**config.mk**
```make
export PLATFORM = asap7
export DESIGN_NAME = nano_fetch_flat
export DESIGN_NICKNAME = d
export VERILOG_FILES = /design/src/rtl/nano_pkg.sv /design/src/rtl/nano_fetch_if.sv /design/src/rtl/nano_fetch.sv /design/src/flat_wrapper.sv
export SDC_FILE = /design/constraint.sdc
export NUM_CORES = 1
export LEC_CHECK = 0
export ABC_AREA = 1
export BUFFER_PORTS_ARGS = -buffer_cell BUFx2_ASAP7_75t_R
export CAP_MARGIN = 15
export CORE_AREA = 1 1 8.4 8.6
export CORNER = TC
export DETAILED_ROUTE_END_ITERATION = 8
export DIE_AREA = 0 0 9.4 9.6
export GPL_TIMING_DRIVEN = 0
export PLACE_DENSITY = 0.68
export SYNTH_ARGS = -nofsm -noshare
export SYNTH_HDL_FRONTEND = slang
export SYNTH_SLANG_ARGS = --single-unit
```
**constraint.sdc**
```tcl
# times in ps, capacitances in fF
create_clock -name clk -period 670 [get_ports clk]
set_input_delay 134 -clock clk [delete_from_list [all_inputs] [get_ports clk]]
set_output_delay 134 -clock clk [all_outputs]
set_load 0.5 [all_outputs]
```
**src/rtl/nano_pkg.sv**
```systemverilog
// Shared definitions for the nanoprocessor.
//   opcode_t      : 4-bit instruction opcode, also consumed by the decoder stage.
//   fetch_state_t : sequencing states of the fetch stage.
//   INSTR_BYTES   : every instruction occupies two bytes (opcode byte, operand byte).
package nano_pkg;

    typedef enum logic [3:0] {
        op_nop = 4'd0,
        op_xor = 4'd1,
        op_and = 4'd2,
        op_or  = 4'd3,
        op_add = 4'd4,
        op_adc = 4'd5,
        op_sub = 4'd6,
        op_sbc = 4'd7,
        op_rol = 4'd8,
        op_ror = 4'd9,
        op_lda = 4'd10,
        op_sta = 4'd11,
        op_out = 4'd12,
        op_jmp = 4'd13,
        op_jnc = 4'd14,
        op_jnz = 4'd15
    } opcode_t;

    typedef enum logic [2:0] {
        st_if1 = 3'd0,
        st_if2 = 3'd1,
        st_if3 = 3'd2,
        st_ex  = 3'd3,
        st_wb  = 3'd4
    } fetch_state_t;

    localparam int INSTR_BYTES = 2;

endpackage

```
**src/rtl/nano_fetch_if.sv**
```systemverilog
// Bus between the fetch stage and its surroundings (memory, ALU flags, decoder).
//   run       : run enable
//   mem_addr  : memory address, mem_rdata valid the following cycle
//   mem_rdata : memory read data
//   mem_we    : memory write strobe (STA)
//   carry/zero: registered ALU flags
//   I         : current opcode
//   operand   : current operand byte
//   exec      : one-cycle execute pulse
//   load_en   : one-cycle pulse, mem_rdata holds LDA data
//   pc        : program counter (trace)
// master = fetch stage, slave = environment.
interface nano_fetch_if #(
    parameter int ADDR_W = 8,
    parameter int DATA_W = 8
);
    logic              run;
    logic [ADDR_W-1:0] mem_addr;
    logic [DATA_W-1:0] mem_rdata;
    logic              mem_we;
    logic              carry;
    logic              zero;
    logic [3:0]        I;
    logic [DATA_W-1:0] operand;
    logic              exec;
    logic              load_en;
    logic [ADDR_W-1:0] pc;

    modport master (
        input  run, mem_rdata, carry, zero,
        output mem_addr, mem_we, I, operand, exec, load_en, pc
    );

    modport slave (
        output run, mem_rdata, carry, zero,
        input  mem_addr, mem_we, I, operand, exec, load_en, pc
    );
endinterface

```
**src/rtl/nano_fetch.sv**
```systemverilog
// Instruction fetch and sequencing stage of the nanoprocessor.
// Walks the PC, reads the two-byte instruction from synchronous memory,
// latches opcode and operand, pulses exec, resolves JMP/JNC/JNZ and drives
// the memory address and strobes for LDA/STA.
// Ports:
//   clk   : system clock, rising edge
//   reset : asynchronous active-high reset
//   bus   : nano_fetch_if master modport (memory, flags, run, decoded outputs)
module nano_fetch #(
    parameter int ADDR_W = 8,
    parameter int DATA_W = 8
) (
    input  logic          clk,
    input  logic          reset,
    nano_fetch_if.master  bus
);
    import nano_pkg::*;

    fetch_state_t      state_reg, state_next;
    logic [ADDR_W-1:0] pc_reg, pc_next;
    opcode_t           i_reg;
    logic [DATA_W-1:0] operand_reg;

    logic [ADDR_W-1:0] pc_plus1;
    logic [ADDR_W-1:0] pc_plus2;
    logic [ADDR_W-1:0] target;

    logic [ADDR_W-1:0] mem_addr;
    logic              mem_we;
    logic              exec;
    logic              load_en;

    // Both increments wrap naturally at the address width.
    assign pc_plus1 = pc_reg + ADDR_W'(1);
    assign pc_plus2 = pc_reg + ADDR_W'(INSTR_BYTES);
    assign target   = operand_reg[ADDR_W-1:0];

    always_ff @(posedge clk or posedge reset) begin
        if (reset) begin
            state_reg   <= st_if1;
            pc_reg      <= '0;
            i_reg       <= op_nop;
            operand_reg <= '0;
        end else begin
            state_reg <= state_next;
            pc_reg    <= pc_next;
            // Memory answers one cycle after the address: the opcode byte
            // requested in IF1 arrives during IF2, the operand during IF3.
            if (state_reg == st_if2) begin
                i_reg <= opcode_t'(bus.mem_rdata[DATA_W-1 -: 4]);
            end
            if (state_reg == st_if3) begin
                operand_reg <= bus.mem_rdata;
            end
        end
    end

    // Strobes are decoded from the registered state only, so each is a clean
    // single-cycle pulse and drops the moment reset forces the state to IF1.
    always_comb begin
        state_next = state_reg;
        pc_next    = pc_reg;
        mem_addr   = pc_reg;
        mem_we     = 1'b0;
        exec       = 1'b0;
        load_en    = 1'b0;
        case (state_reg)
            st_if1: begin
                if (bus.run) begin
                    state_next = st_if2;
                end
            end
            st_if2: begin
                mem_addr   = pc_plus1;
                state_next = st_if3;
            end
            st_if3: begin
                mem_addr   = pc_plus1;
                state_next = st_ex;
            end
            st_ex: begin
                mem_addr = target;
                exec     = 1'b1;
                mem_we   = (i_reg == op_sta);
                // Flags are looked at only here, on the EX edge.
                case (i_reg)
                    op_jmp:  pc_next = target;
                    op_jnc:  pc_next = bus.carry ? pc_plus2 : target;
                    op_jnz:  pc_next = bus.zero  ? pc_plus2 : target;
                    default: pc_next = pc_plus2;
                endcase
                state_next = (i_reg == op_lda) ? st_wb : st_if1;
            end
            st_wb: begin
                mem_addr   = target;
                load_en    = 1'b1;
                state_next = st_if1;
            end
            default: begin
                state_next = st_if1;
            end
        endcase
    end

    assign bus.mem_addr = mem_addr;
    assign bus.mem_we   = mem_we;
    assign bus.exec     = exec;
    assign bus.load_en  = load_en;
    assign bus.I        = i_reg;
    assign bus.operand  = operand_reg;
    assign bus.pc       = pc_reg;

endmodule

```
**src/flat_wrapper.sv**
```systemverilog
// flat-port wrapper written by rule: the top's interface ports become plain ports
module nano_fetch_flat import nano_pkg::*;
#(
    parameter int ADDR_W = 8,
    parameter int DATA_W = 8
)
  (clk, reset, bus_run, bus_mem_rdata, bus_carry, bus_zero, bus_mem_addr, bus_mem_we, bus_I, bus_operand, bus_exec, bus_load_en, bus_pc);
  nano_fetch_if #(.ADDR_W(ADDR_W), .DATA_W(DATA_W)) bus_i ();
  input  logic clk;
  input  logic reset;
  input wire logic [$bits(bus_i.run)-1:0] bus_run;
  input wire logic [$bits(bus_i.mem_rdata)-1:0] bus_mem_rdata;
  input wire logic [$bits(bus_i.carry)-1:0] bus_carry;
  input wire logic [$bits(bus_i.zero)-1:0] bus_zero;
  output wire logic [$bits(bus_i.mem_addr)-1:0] bus_mem_addr;
  output wire logic [$bits(bus_i.mem_we)-1:0] bus_mem_we;
  output wire logic [$bits(bus_i.I)-1:0] bus_I;
  output wire logic [$bits(bus_i.operand)-1:0] bus_operand;
  output wire logic [$bits(bus_i.exec)-1:0] bus_exec;
  output wire logic [$bits(bus_i.load_en)-1:0] bus_load_en;
  output wire logic [$bits(bus_i.pc)-1:0] bus_pc;
  assign bus_i.run = bus_run;
  assign bus_i.mem_rdata = bus_mem_rdata;
  assign bus_i.carry = bus_carry;
  assign bus_i.zero = bus_zero;
  assign bus_mem_addr = bus_i.mem_addr;
  assign bus_mem_we = bus_i.mem_we;
  assign bus_I = bus_i.I;
  assign bus_operand = bus_i.operand;
  assign bus_exec = bus_i.exec;
  assign bus_load_en = bus_i.load_en;
  assign bus_pc = bus_i.pc;
  nano_fetch #(.ADDR_W(ADDR_W), .DATA_W(DATA_W)) u_core (.clk(clk), .reset(reset), .bus(bus_i));
endmodule
```
## Word-level counts from Yosys, hierarchy flattened

Cells that the tools add are included.

- Output and inout port bits: 31
- Register bits after elaboration: 23
- Input port bits: 13
- Word-level logic and storage cells: 29

- Reduce and logical (&&, ||, !) cells: 3
- Equality and inequality tests: 10
- Add/sub/neg operators: 2
- Multiplexer cells: 10

Operators with widths:

| operator | number |
|---|---|
| $pmux W8 S3 | 1 |
| $eq A4 B4 Y1 const B | 5 |
| $mux W8 | 2 |
| $pmux W8 S2 | 1 |
| $pmux W3 S4 | 1 |
| $add A8 B1 Y8 const B | 1 |
| $add A8 B2 Y8 const B | 1 |
| $eq A3 B2 Y1 const B | 2 |
| $mux W3 | 2 |
| $reduce_or A2 Y1 | 2 |
| $eq A3 B1 Y1 const B | 1 |
| $eq A3 B3 Y1 const B | 1 |
| $logic_not A3 Y1 | 1 |
| $mux W1 | 3 |
| $ne A2 B2 Y1 const B | 1 |

## Longest topological paths before layout

Gate-level depths: netlist (run 1).

- Depth in word-level cells: 3
- Mapped depth: 7
- Mapped depth without buffers: 7

## Worst setup path before layout (run 1)

Ideal clock, no wire load.

- Kind: reg2out
- Start: register u_core.state_reg[2]
- End: output bus_mem_addr[5]
- Cell stages (with the launch flop): 8
- Path buffers: 0
- Path slack: 309.8 ps
- Data required time: 536.0 ps
- Data arrival time: 226.2 ps
- Cells stage by stage: DFFASRHQNx1 -> INVx4 -> NOR2x2 -> NAND2x1 -> NAND2x2 -> NOR2x2 -> OAI21x1 -> NAND2x1

- Cells in the longest elaborated chain, start to end: 3
- Elaborated cells on any way between the ends: 7
- Those cells by class: 4 x eq/ne; 1 x mux; 2 x reduce/logical

RTL lines:

| what | line | RTL |
|---|---|---|
| from (decl) | nano_fetch.sv:19 | `fetch_state_t state_reg, state_next;` |
| from (signal assigned) | nano_fetch.sv:40 | `state_reg <= st_if1;` |
| from (signal assigned) | nano_fetch.sv:45 | `state_reg <= state_next;` |
| $eq A3 B2 Y1, or another cell as far along | nano_fetch.sv:67 | `case (state_reg)` |
| $reduce_or A2 Y1 (no source line) | n/a |  |
| $pmux W8 S2 * | nano_fetch.sv:67 |  |
| to (decl) | flat_wrapper.sv:15 | `output wire logic [$bits(bus_i.mem_addr)-1:0] bus_mem_addr;` |

Mark *: on every way between the ends. The rest lies on a longest branch, timed or not.

## Worst setup path in the final report (run 1)

- Start: register u_core.state_reg[1]
- End: output bus_mem_addr[5]

Same word-level chain as after synthesis.

==> impl_metrics.py, run 1 <==
metrics = {
    "setup_path": {
        "criticalPathCategory": "reg -> out",
        "critPathLaunch": "u_core.state_reg[1]",
        "path_max_fanout": 10,
        "timing.rr.start": "u_core.state_reg[0]",
        "worstSetupStartpointType": "flop",
        "endpoint": "bus_mem_addr[5]",
        "rr_endpoint": "u_core.state_reg[2]",
        "rr_worst_depth": 5,
        "arrival_ps": 338,
        "cp-end-kind": "output port",
        "crit_required_ps": 536,
        "ff2ff_setup_slack_ps": 404,
    },
    "route": {
        "vias": 1832,
        "first_pass_iters": 4,
        "routed_wl_microns": 511,
        "drt_iter0_drc": 9,
        "via_per_inst": 5.743,
        "wl_per_cell_microns": 1.602,
        "drtAntennaViolNets": 0,
        "drc_errors": 0,
    },
    "clock_tree": {
        "cts_root_buf": "BUFx2",
        "cts_tree": "done",
        "clkSinkCount": 23,
        "clock_latency_ps": 50,
        "path_clk_slew_ps": 40,
        "cts_buffer_depth": 2,
        "cts_resized": 0,
        "postCtsSetupRepairBufs": 0,
        "ctsHoldBuffers": 0,
        "numCtsBuffers": 3,
        "htree_levels": 1,
    },
    "timing": {
        "finalSetupViolations": 0,
        "fin_crit_ps": 471.8,
        "relSlewSlack_pct": 35.21,
        "finalCritPeriodShare_pct": 70.41,
        "hold_viol": 0,
        "tns_ps": 0,
        "setup_slack_ps": 198.2,
        "final-max-slew-violation-count": 0,
        "rsz0062_at_grt": "false",
        "fmax_mhz": 2120,
        "worstMarginPinSlew_ps": 207.3,
        "finClkSkew_ps": 4.471,
        "worst_hold_slack_ps": 68.71,
    },
    "synth": {
        "ys_seq_area_share_pct": 34.43,
        "ys.flop_type": "DFFASRHQNx1",
        "ys_types": 31,
        "synth.area.top_cells": "DFFASRHQNx1 (34%), NAND2x1 (10%), NOR2x1 (9.3%)",
        "yosysWarningCount": 1,
        "yosys.area.top_type": "DFFASRHQNx1",
        "synth_top_area_share_pct": 34.43,
        "syn_avg_cell_area_sq_um": 0.1292,
        "syn_area_sq_um": 25.33,
        "syn_inst": 196,
        "ys_async_sr_fraction_pct": 100.0,
        "ys_ff_latch": 23,
    },
    "power_and_ir_drop": {
        "p_leak_nw": 20.85,
        "power_density_nw_per_um2": 10890,
        "max-vdd-ir-drop_uv": 1782,
    },
    "placement": {
        "port_buffers": 43,
        "dpl.cell_count": 315,
        "placed_area_sq_um": 31.00,
        "dp_hpwl_microns": 405.2,
        "dp_slack_ps": 264.5,
        "place_congestion": 0.5295,
    },
    "floorplanning": {
        "die_w_microns": 9.400,
        "die_area_sq_um": 90.24,
        "coreArea_sq_um": 53.54,
        "die_h_microns": 9.600,
        "start_util_pct": 47.30,
        "ios": 44,
        "rows": 27,
    },
    "global_routing": {
        "grt_start_max_net_pins": 24,
        "overflow": 0,
        "grt_use_total_pct": 7.268,
        "grt_pass1_vias": 1824,
        "grt_pass1_wl_microns": 808,
    },
    "min_path": {
        "whs_path_depth": 2,
        "hold_class": "reg -> reg",
    },
    "job": {
        "cap_viol_max_count": 0,
    },
    "cells_and_area": {
        "drive_gt1_share_pct": 33.96,
        "final_common_cell": "BUFx2",
        "nFillCells": 351,
        "final_cells": 319,
        "nets": 279,
        "stdcell_area_sq_um": 31.42,
        "final_cell_mix": "BUFx2 (53), NAND2x1 (29), NOR2x1 (27)",
        "antenna_cells": 0,
        "syn2layout_area_growth_pct": 24.07,
    },
    "status": {
        "outcome": "complete, no violations",
    },
}
[logic make-up (layout without fill, tap and decap cells)]
family | Yosys count | in the layout | share of synthesized area (%)
AND/OR/NAND/NOR | 88 | 88 | 35.23
AO/OA/AOI/OAI | 40 | 40 | 17.50
buffers and inverters | 37 | 84 | 8.233
flip-flops | 23 | 23 | 34.43
XOR/XNOR | 7 | 7 | 4.433
other | 1 | 23 | 0.1727
[stage by stage]
step,util [%],total power [mW]
after floorplan,-,0.2652
after global placement,57.90,0.3206
after detailed placement,57.90,0.3218
after CTS,58.69,0.3449
after global routing,58.69,0.3580
final,58.69,0.3420
[worst max-delay path: stages (launching register included)]
cell and delay [ps]:
DFFASRHQNx1 87, INVx3 26, NAND3x2 26, NAND2x2 45, NOR2x2 42, OAI21x1 24, NAND2x1 12, BUFx2 19
[power breakdown]
part,internal (mW),leakage (nW),switching [mW],total (mW)
registers,0.0661,3.89,0.0164,0.0825
logic,0.103,16.4,0.132,0.236
clock network,0.0109,0.512,0.0130,0.0239
[synthesized netlist by cell type (2+ instances only)]
cell,instances
NOR2x1,27
NOR2x2,3
NOR3x1,4
INVx2,5
XOR2x2,6
AND3x1,3
OR4x1,2
NAND2x1,29
NAND2x2,3
AOI21x1,10
NAND3x1,3
AND5x1,2
AO21x1,12
AND2x2,9
AOI22x1,4
DFFASRHQNx1,23
OA21x2,2
INVx1,21
BUFx2,7
OAI21x1,10
[worst min path at each step]
stage / start / to / slack, ps
global route: u_core.bus.operand[4] / u_core.bus.pc[4] / 73
floorplan: u_core.bus.operand[0] / u_core.bus.pc[0] / 69
detailed placement: u_core.bus.operand[4] / u_core.bus.pc[4] / 71
CTS: u_core.bus.operand[4] / u_core.bus.pc[4] / 68
finish: u_core.bus.operand[3] / u_core.bus.pc[3] / 69
global placement: u_core.bus.operand[3] / u_core.bus.pc[3] / 71
[cell type report]
| cell class | instances | area, sq um | area share (%) |
|---|---|---|---|
| Multi-Input combinational cell | 135 | 14.48 | 46.08 |
| Buffer | 9 | 0.7144 | 2.274 |
| Tap cell | 54 | 1.575 | 5.012 |
| Sequential cell | 23 | 8.719 | 27.75 |
| Inverter | 28 | 1.371 | 4.362 |
| Timing Repair Buffer | 43 | 3.135 | 9.977 |
| Clock buffer | 4 | 0.4228 | 1.346 |
| Tie cell | 23 | 1.006 | 3.202 |
[per-layer routing]
metal	vias to the layer above	track usage [%]	wire length (microns)
M1	732	-	-
M2	984	15.63	200
M3	86	14.99	247
M4	30	1.825	38
M5	0	2.921	26
M6	0	0	0
M7	-	0	0
Note: power is estimated with default switching activity, not from simulation.
==> run 2: changes to the inputs <==
Settings changed: PLACE_DENSITY 0.68 to 0.7.
Clock period 670 ps to 410 ps, I/O delays scaled along.
==> run 2 against run 1 <==
Combinational power up 76%. Clock power up 23%. Sequential power up 58%. Cell area up 2.6%.
==> impl_metrics.py, run 2 (synthesis results as in run 1) <==
metrics = {
    "setup_path": {
        "slowest_stage": "DFFASRHQNx1",
        "rr_endpoint": "u_core.bus.pc[6]",
        "cp_num_buf_inv": 3,
        "ff2ff_setup_slack_ps": 154,
        "critPathMaxStageDelay_ps": 67,
        "timing.rr.start": "u_core.bus.I[1]",
        "arrival_ps": 307,
        "crit_family": "simple AND/OR/NAND/NOR gates",
        "criticalPathCategory": "reg -> out",
        "crit_required_ps": 328,
        "rr_worst_depth": 6,
        "cp-end-kind": "output port",
        "worstSetupStartpointType": "flop",
        "worstPathCellList": "BUFx6f > INVx4 > NOR2x2 > NAND2x2 > NAND2x2 > NOR2x2 > NAND2x1 > NAND2x1 > BUFx2",
        "path_max_fanout": 8,
    },
    "power_and_ir_drop": {
        "power.switching_uw": 267.4,
        "max-vdd-ir-drop_uv": 3061,
        "p_comb_share_pct": 72.3,
        "p_int_uw": 308.1,
        "p_sw_share_pct": 46.45,
        "p_seq_share_pct": 22.6,
        "p_leak_nw": 21.96,
        "pwr-share-clk_pct": 5.1,
        "power_density_nw_per_um2": 17860,
    },
    "floorplanning": {
        "ios": 44,
        "die_h_microns": 9.600,
        "die_area_sq_um": 90.24,
        "die_w_microns": 9.400,
        "rows": 27,
        "start_util_pct": 47.30,
        "coreArea_sq_um": 53.54,
    },
    "placement": {
        "place_congestion": 0.5115,
        "dp_hpwl_microns": 392.9,
        "placed_area_sq_um": 31.00,
        "port_buffers": 43,
    },
    "timing": {
        "final-max-slew-violation-count": 0,
        "finalCritPeriodShare_pct": 94.90,
        "hold_viol": 0,
        "tns_ps": 0,
        "fin_crit_ps": 389.1,
        "worstMarginPinSlew_ps": 195.6,
        "relSlewSlack_pct": 38.88,
        "finalSetupViolations": 0,
        "fmax_mhz": 2570,
        "finClkSkew_ps": 4.631,
        "rsz0062_at_grt": "false",
    },
    "clock_tree": {
        "clkSinkCount": 23,
        "cts_root_buf": "BUFx2",
        "htree_levels": 1,
        "cts_tree": "done",
        "path_clk_slew_ps": 38,
        "cts_buffer_depth": 2,
        "clock_latency_ps": 48,
        "numCtsBuffers": 3,
    },
    "min_path": {
        "hold_class": "in -> reg",
        "min_to": "u_core.bus.operand[3]",
        "whs_path_depth": 2,
        "worstHoldStart": "bus_mem_rdata[3]",
    },
    "route": {
        "vias": 1890,
        "drc_errors": 0,
        "wl_per_cell_microns": 1.483,
        "wl_m3_microns": 239,
        "top_layer": "M5",
        "dr_wl_m4_microns": 30,
        "routed_wl_microns": 488,
        "via_per_inst": 5.745,
        "drt_iter0_drc": 45,
        "drtAntennaViolNets": 0,
        "first_pass_iters": 2,
        "m2_length_microns": 194,
    },
    "global_routing": {
        "grt_start_max_net_pins": 24,
        "overflow": 0,
        "grt_pass1_vias": 1830,
        "grt_use_total_pct": 7.177,
        "grt_pass1_wl_microns": 812,
    },
    "status": {
        "outcome": "complete, no violations",
    },
    "cells_and_area": {
        "final_cell_mix": "BUFx2 (54), NAND2x1 (29), NOR2x1 (27)",
        "syn2layout_area_growth_pct": 27.23,
        "nets": 289,
        "drive_gt1_share_pct": 36.36,
        "nFillCells": 331,
        "antenna_cells": 0,
        "seq_area_sq_um": 8.719,
        "multiInputGateArea_sq_um": 14.48,
        "final_common_cell": "BUFx2",
        "stdcell_area_sq_um": 32.22,
    },
    "job": {
        "cap_viol_max_count": 0,
    },
}
run 2: cell count changes in the layout (fill, tap and decap cells not counted):
cell	before	now
BUFx3	1	10
BUFx10	1	0
BUFx2	53	54
BUFx6f	0	1
run 2: repair_timing:
action,in CTS,in global routing
setup buffers,3,7
pin swaps,0,1
hold buffers,0,0
cloned,0,0
endpoints found under the setup margin,6,8
resized for setup,0,0
run 2: worst max path at each step:
| stage | to | depth (start not counted) | startpoint | slack (ps) |
|---|---|---|---|---|
| after detailed placement | bus_mem_addr[5] | 7 | u_core.state_reg[1] | 57 |
| final | bus_mem_addr[0] | 9 | u_core.state_reg[2] | 21 |
| after global routing | bus_mem_addr[5] | 8 | u_core.state_reg[0] | 4 |
| after global placement | bus_mem_addr[5] | 7 | u_core.state_reg[1] | 57 |
| after CTS | bus_mem_addr[5] | 8 | u_core.state_reg[2] | 2 |
| after floorplan | bus_mem_addr[5] | 7 | u_core.state_reg[2] | 102 |
run 2: stage by stage:
step | worst slack (ps) | hold WS, ps | power (mW) | instances | utilization, %
floorplan | 101.8 | 68.72 | 0.4334 | 218 | -
global placement | 56.52 | 70.40 | 0.5222 | 315 | 57.90
detailed placement | 57.11 | 70.48 | 0.5242 | 315 | 57.90
CTS | 2.213 | 44.97 | 0.5594 | 322 | 58.93
global route | 4.415 | 42.00 | 0.6045 | 329 | 60.19
finish | 20.90 | 46.55 | 0.5755 | 329 | 60.19
run 2: layout make-up:
cell class                      instances  area share (%)
Buffer                                  9           2.217
Clock buffer                            4          0.9050
Inverter                               28           4.253
Multi-Input combinational cell        135           44.93
Timing Repair Buffer                   53           12.62
Tie cell                               23           3.122
Sequential cell                        23           27.06
Tap cell                               54           4.887
run 2: power by group through the flow:
stage / clock network (mW) / registers (mW) / logic, mW
CTS: 0.0303 / 0.131 / 0.398
floorplan: 0 / 0.135 / 0.298
global placement: 0 / 0.137 / 0.385
global route: 0.0327 / 0.133 / 0.439
finish: 0.0294 / 0.130 / 0.416
detailed placement: 0 / 0.138 / 0.386
run 2: per-layer routing:
metal | vias up | track usage [%]
M4 | 34 | 1.460
M3 | 92 | 14.70
M5 | 0 | 2.872
M1 | 752 | -
M6 | 0 | 0
M7 | - | 0
M2 | 1012 | 15.85
run 2: worst reg2reg max path: stages, from the launching register on:
cell and delay (ps):
DFFASRHQNx1 81, INVx2 20, AND3x1 46, NOR2x2 34, NOR2x1 31, AOI21x1 18, NAND2x1 13
==> run 3: changes to the inputs <==
Settings changed: BUFFER_PORTS_ARGS -buffer_cell BUFx2_ASAP7_75t_R to not set, DONT_BUFFER_PORTS set to 1, PLACE_DENSITY 0.7 to 0.63.
==> run 3 against run 2 <==
Utilization shrank 6.9 points. Cell area shrank 11%. Register-to-register slack lost 3 ps. Fmax shrank 1.1%. Non-clock buffer count shrank 50. Die area is the same. Critical path type unchanged. Cell count shrank 15%.
==> impl_metrics.py, run 3 (synthesis results as in run 1) <==
metrics = {
    "floorplanning": {
        "die_h_microns": 9.600,
        "ios": 44,
        "start_util_pct": 47.30,
        "rows": 27,
        "die_w_microns": 9.400,
        "die_area_sq_um": 90.24,
        "coreArea_sq_um": 53.54,
    },
    "clock_tree": {
        "cts_root_buf": "BUFx2",
        "postCtsSetupRepairBufs": 0,
        "ctsHoldBuffers": 0,
        "htree_levels": 1,
        "path_clk_slew_ps": 45,
        "numCtsBuffers": 3,
        "clock_latency_ps": 51,
        "cts_resized": 0,
        "clkSinkCount": 23,
        "cts_buffer_depth": 2,
        "cts_tree": "done",
    },
    "power_and_ir_drop": {
        "p_sw_share_pct": 50.54,
        "power_density_nw_per_um2": 17610,
        "power.switching_uw": 254.1,
        "p_seq_share_pct": 26.1,
        "p_comb_share_pct": 67.7,
        "p_leak_nw": 18.02,
        "max-vdd-ir-drop_uv": 2823,
        "pwr-share-clk_pct": 6.2,
        "p_total_uw": 502.7,
        "p_int_uw": 248.6,
    },
    "cells_and_area": {
        "antenna_cells": 0,
        "final_cells": 279,
        "stdcell_area_sq_um": 28.55,
        "syn2layout_area_growth_pct": 12.72,
        "seq_area_sq_um": 8.719,
        "multiInputGateArea_sq_um": 14.48,
        "final_common_cell": "NAND2x1",
        "final_cell_mix": "NAND2x1 (29), NOR2x1 (27), DFFASRHQNx1 (23), TIEHIx1 (23), INVx1 (21)",
        "drive_gt1_share_pct": 22.22,
        "nets": 239,
        "nFillCells": 333,
    },
    "route": {
        "first_pass_iters": 3,
        "via_per_inst": 5.971,
        "wl_per_cell_microns": 1.785,
        "drc_errors": 0,
        "routed_wl_microns": 498,
        "drtAntennaViolNets": 0,
        "vias": 1666,
        "drt_iter0_drc": 5,
    },
    "status": {
        "outcome": "complete, no violations",
    },
    "min_path": {
        "whs_path_depth": 1,
        "hold_class": "in -> reg",
        "worstHoldStart": "bus_mem_rdata[5]",
        "min_to": "u_core.bus.I[1]",
    },
    "timing": {
        "finalSetupViolations": 0,
        "fmax_mhz": 2542,
        "hold_viol": 0,
        "fin_crit_ps": 393.4,
        "finClkSkew_ps": 5.739,
        "worstMarginPinSlew_ps": 199.2,
        "rsz0062_at_grt": "false",
        "final-max-slew-violation-count": 0,
        "finalCritPeriodShare_pct": 95.94,
        "tns_ps": 0,
        "relSlewSlack_pct": 37.75,
    },
    "placement": {
        "port_buffers": 0,
        "place_congestion": 0.5236,
        "placed_area_sq_um": 27.86,
        "dpl.cell_count": 272,
        "dp_hpwl_microns": 398.2,
    },
    "setup_path": {
        "timing.rr.start": "u_core.bus.I[1]",
        "criticalPathCategory": "reg -> out",
        "crit_family": "simple AND/OR/NAND/NOR gates",
        "path_max_fanout": 10,
        "worstPathCellList": "INVx3 > NAND3x2 > NAND2x2 > NOR2x2 > OAI21x1 > NAND2x1",
        "worstSetupStartpointType": "flop",
        "critPathMaxStageDelay_ps": 85,
        "arrival_ps": 311,
        "rr_endpoint": "u_core.bus.pc[6]",
        "cp_num_buf_inv": 1,
        "crit_required_ps": 328,
        "rr_worst_depth": 6,
        "cp-end-kind": "output port",
        "slowest_stage": "DFFASRHQNx1",
        "ff2ff_setup_slack_ps": 151,
    },
    "job": {
        "cap_viol_max_count": 0,
    },
    "global_routing": {
        "grt_pass1_wl_microns": 798,
        "overflow": 0,
        "grt_pass1_vias": 1661,
        "grt_start_max_net_pins": 24,
        "grt_use_total_pct": 7.159,
    },
}
==> run 3: cell types whose count changed in the layout (fill, tap and decap cells not counted), sizes merged <==
cell  change
BUF      -51
INV       +1
==> run 3: layout make-up <==
class,count,share of cell area (%)
Multi-Input combinational cell,135,50.71
Sequential cell,23,30.54
Tap cell,54,5.516
Inverter,28,4.801
Tie cell,23,3.524
Buffer,9,2.503
Timing Repair Buffer,3,1.328
Clock buffer,3,0.7661
Clock inverter,1,0.3064
==> run 3: per-layer routing <==
layer,GRT usage [%],vias to the layer above,routed length (microns)
M7,0,-,0
M6,0,0,0
M5,2.775,0,29
M4,2.372,32,53
M3,14.70,97,230
M2,15.01,884,185
M1,-,653,-
==> run 3: metrics by stage <==
stage	setup WS (ps)	hold slack, ps	util (%)
after floorplan	101.8	68.72	-
after global placement	73.35	70.17	52.04
after detailed placement	72.56	70.75	52.04
after CTS	9.313	24.39	52.61
after global routing	4.353	21.57	53.32
final	16.63	25.03	53.32
==> run 3: worst max-delay path by stage <==
stage	startpoint	endpoint	cells past startpoint
2_1_floorplan	u_core.state_reg[2]	bus_mem_addr[5]	7
3_3_place_gp	u_core.state_reg[1]	bus_mem_addr[5]	6
3_5_place_dp	u_core.state_reg[1]	bus_mem_addr[5]	6
4_1_cts	u_core.state_reg[1]	bus_mem_addr[5]	6
5_1_grt	u_core.state_reg[1]	bus_mem_addr[5]	6
6_report	u_core.state_reg[1]	bus_mem_addr[5]	6
==> run 3: power groups by stage <==
stage	Clock [mW]	Sequential [mW]	Combinational, mW
after global placement	0	0.138	0.332
after global routing	0.0334	0.133	0.361
after CTS	0.0315	0.135	0.334
final	0.0311	0.131	0.340
after detailed placement	0	0.138	0.333
after floorplan	0	0.135	0.298
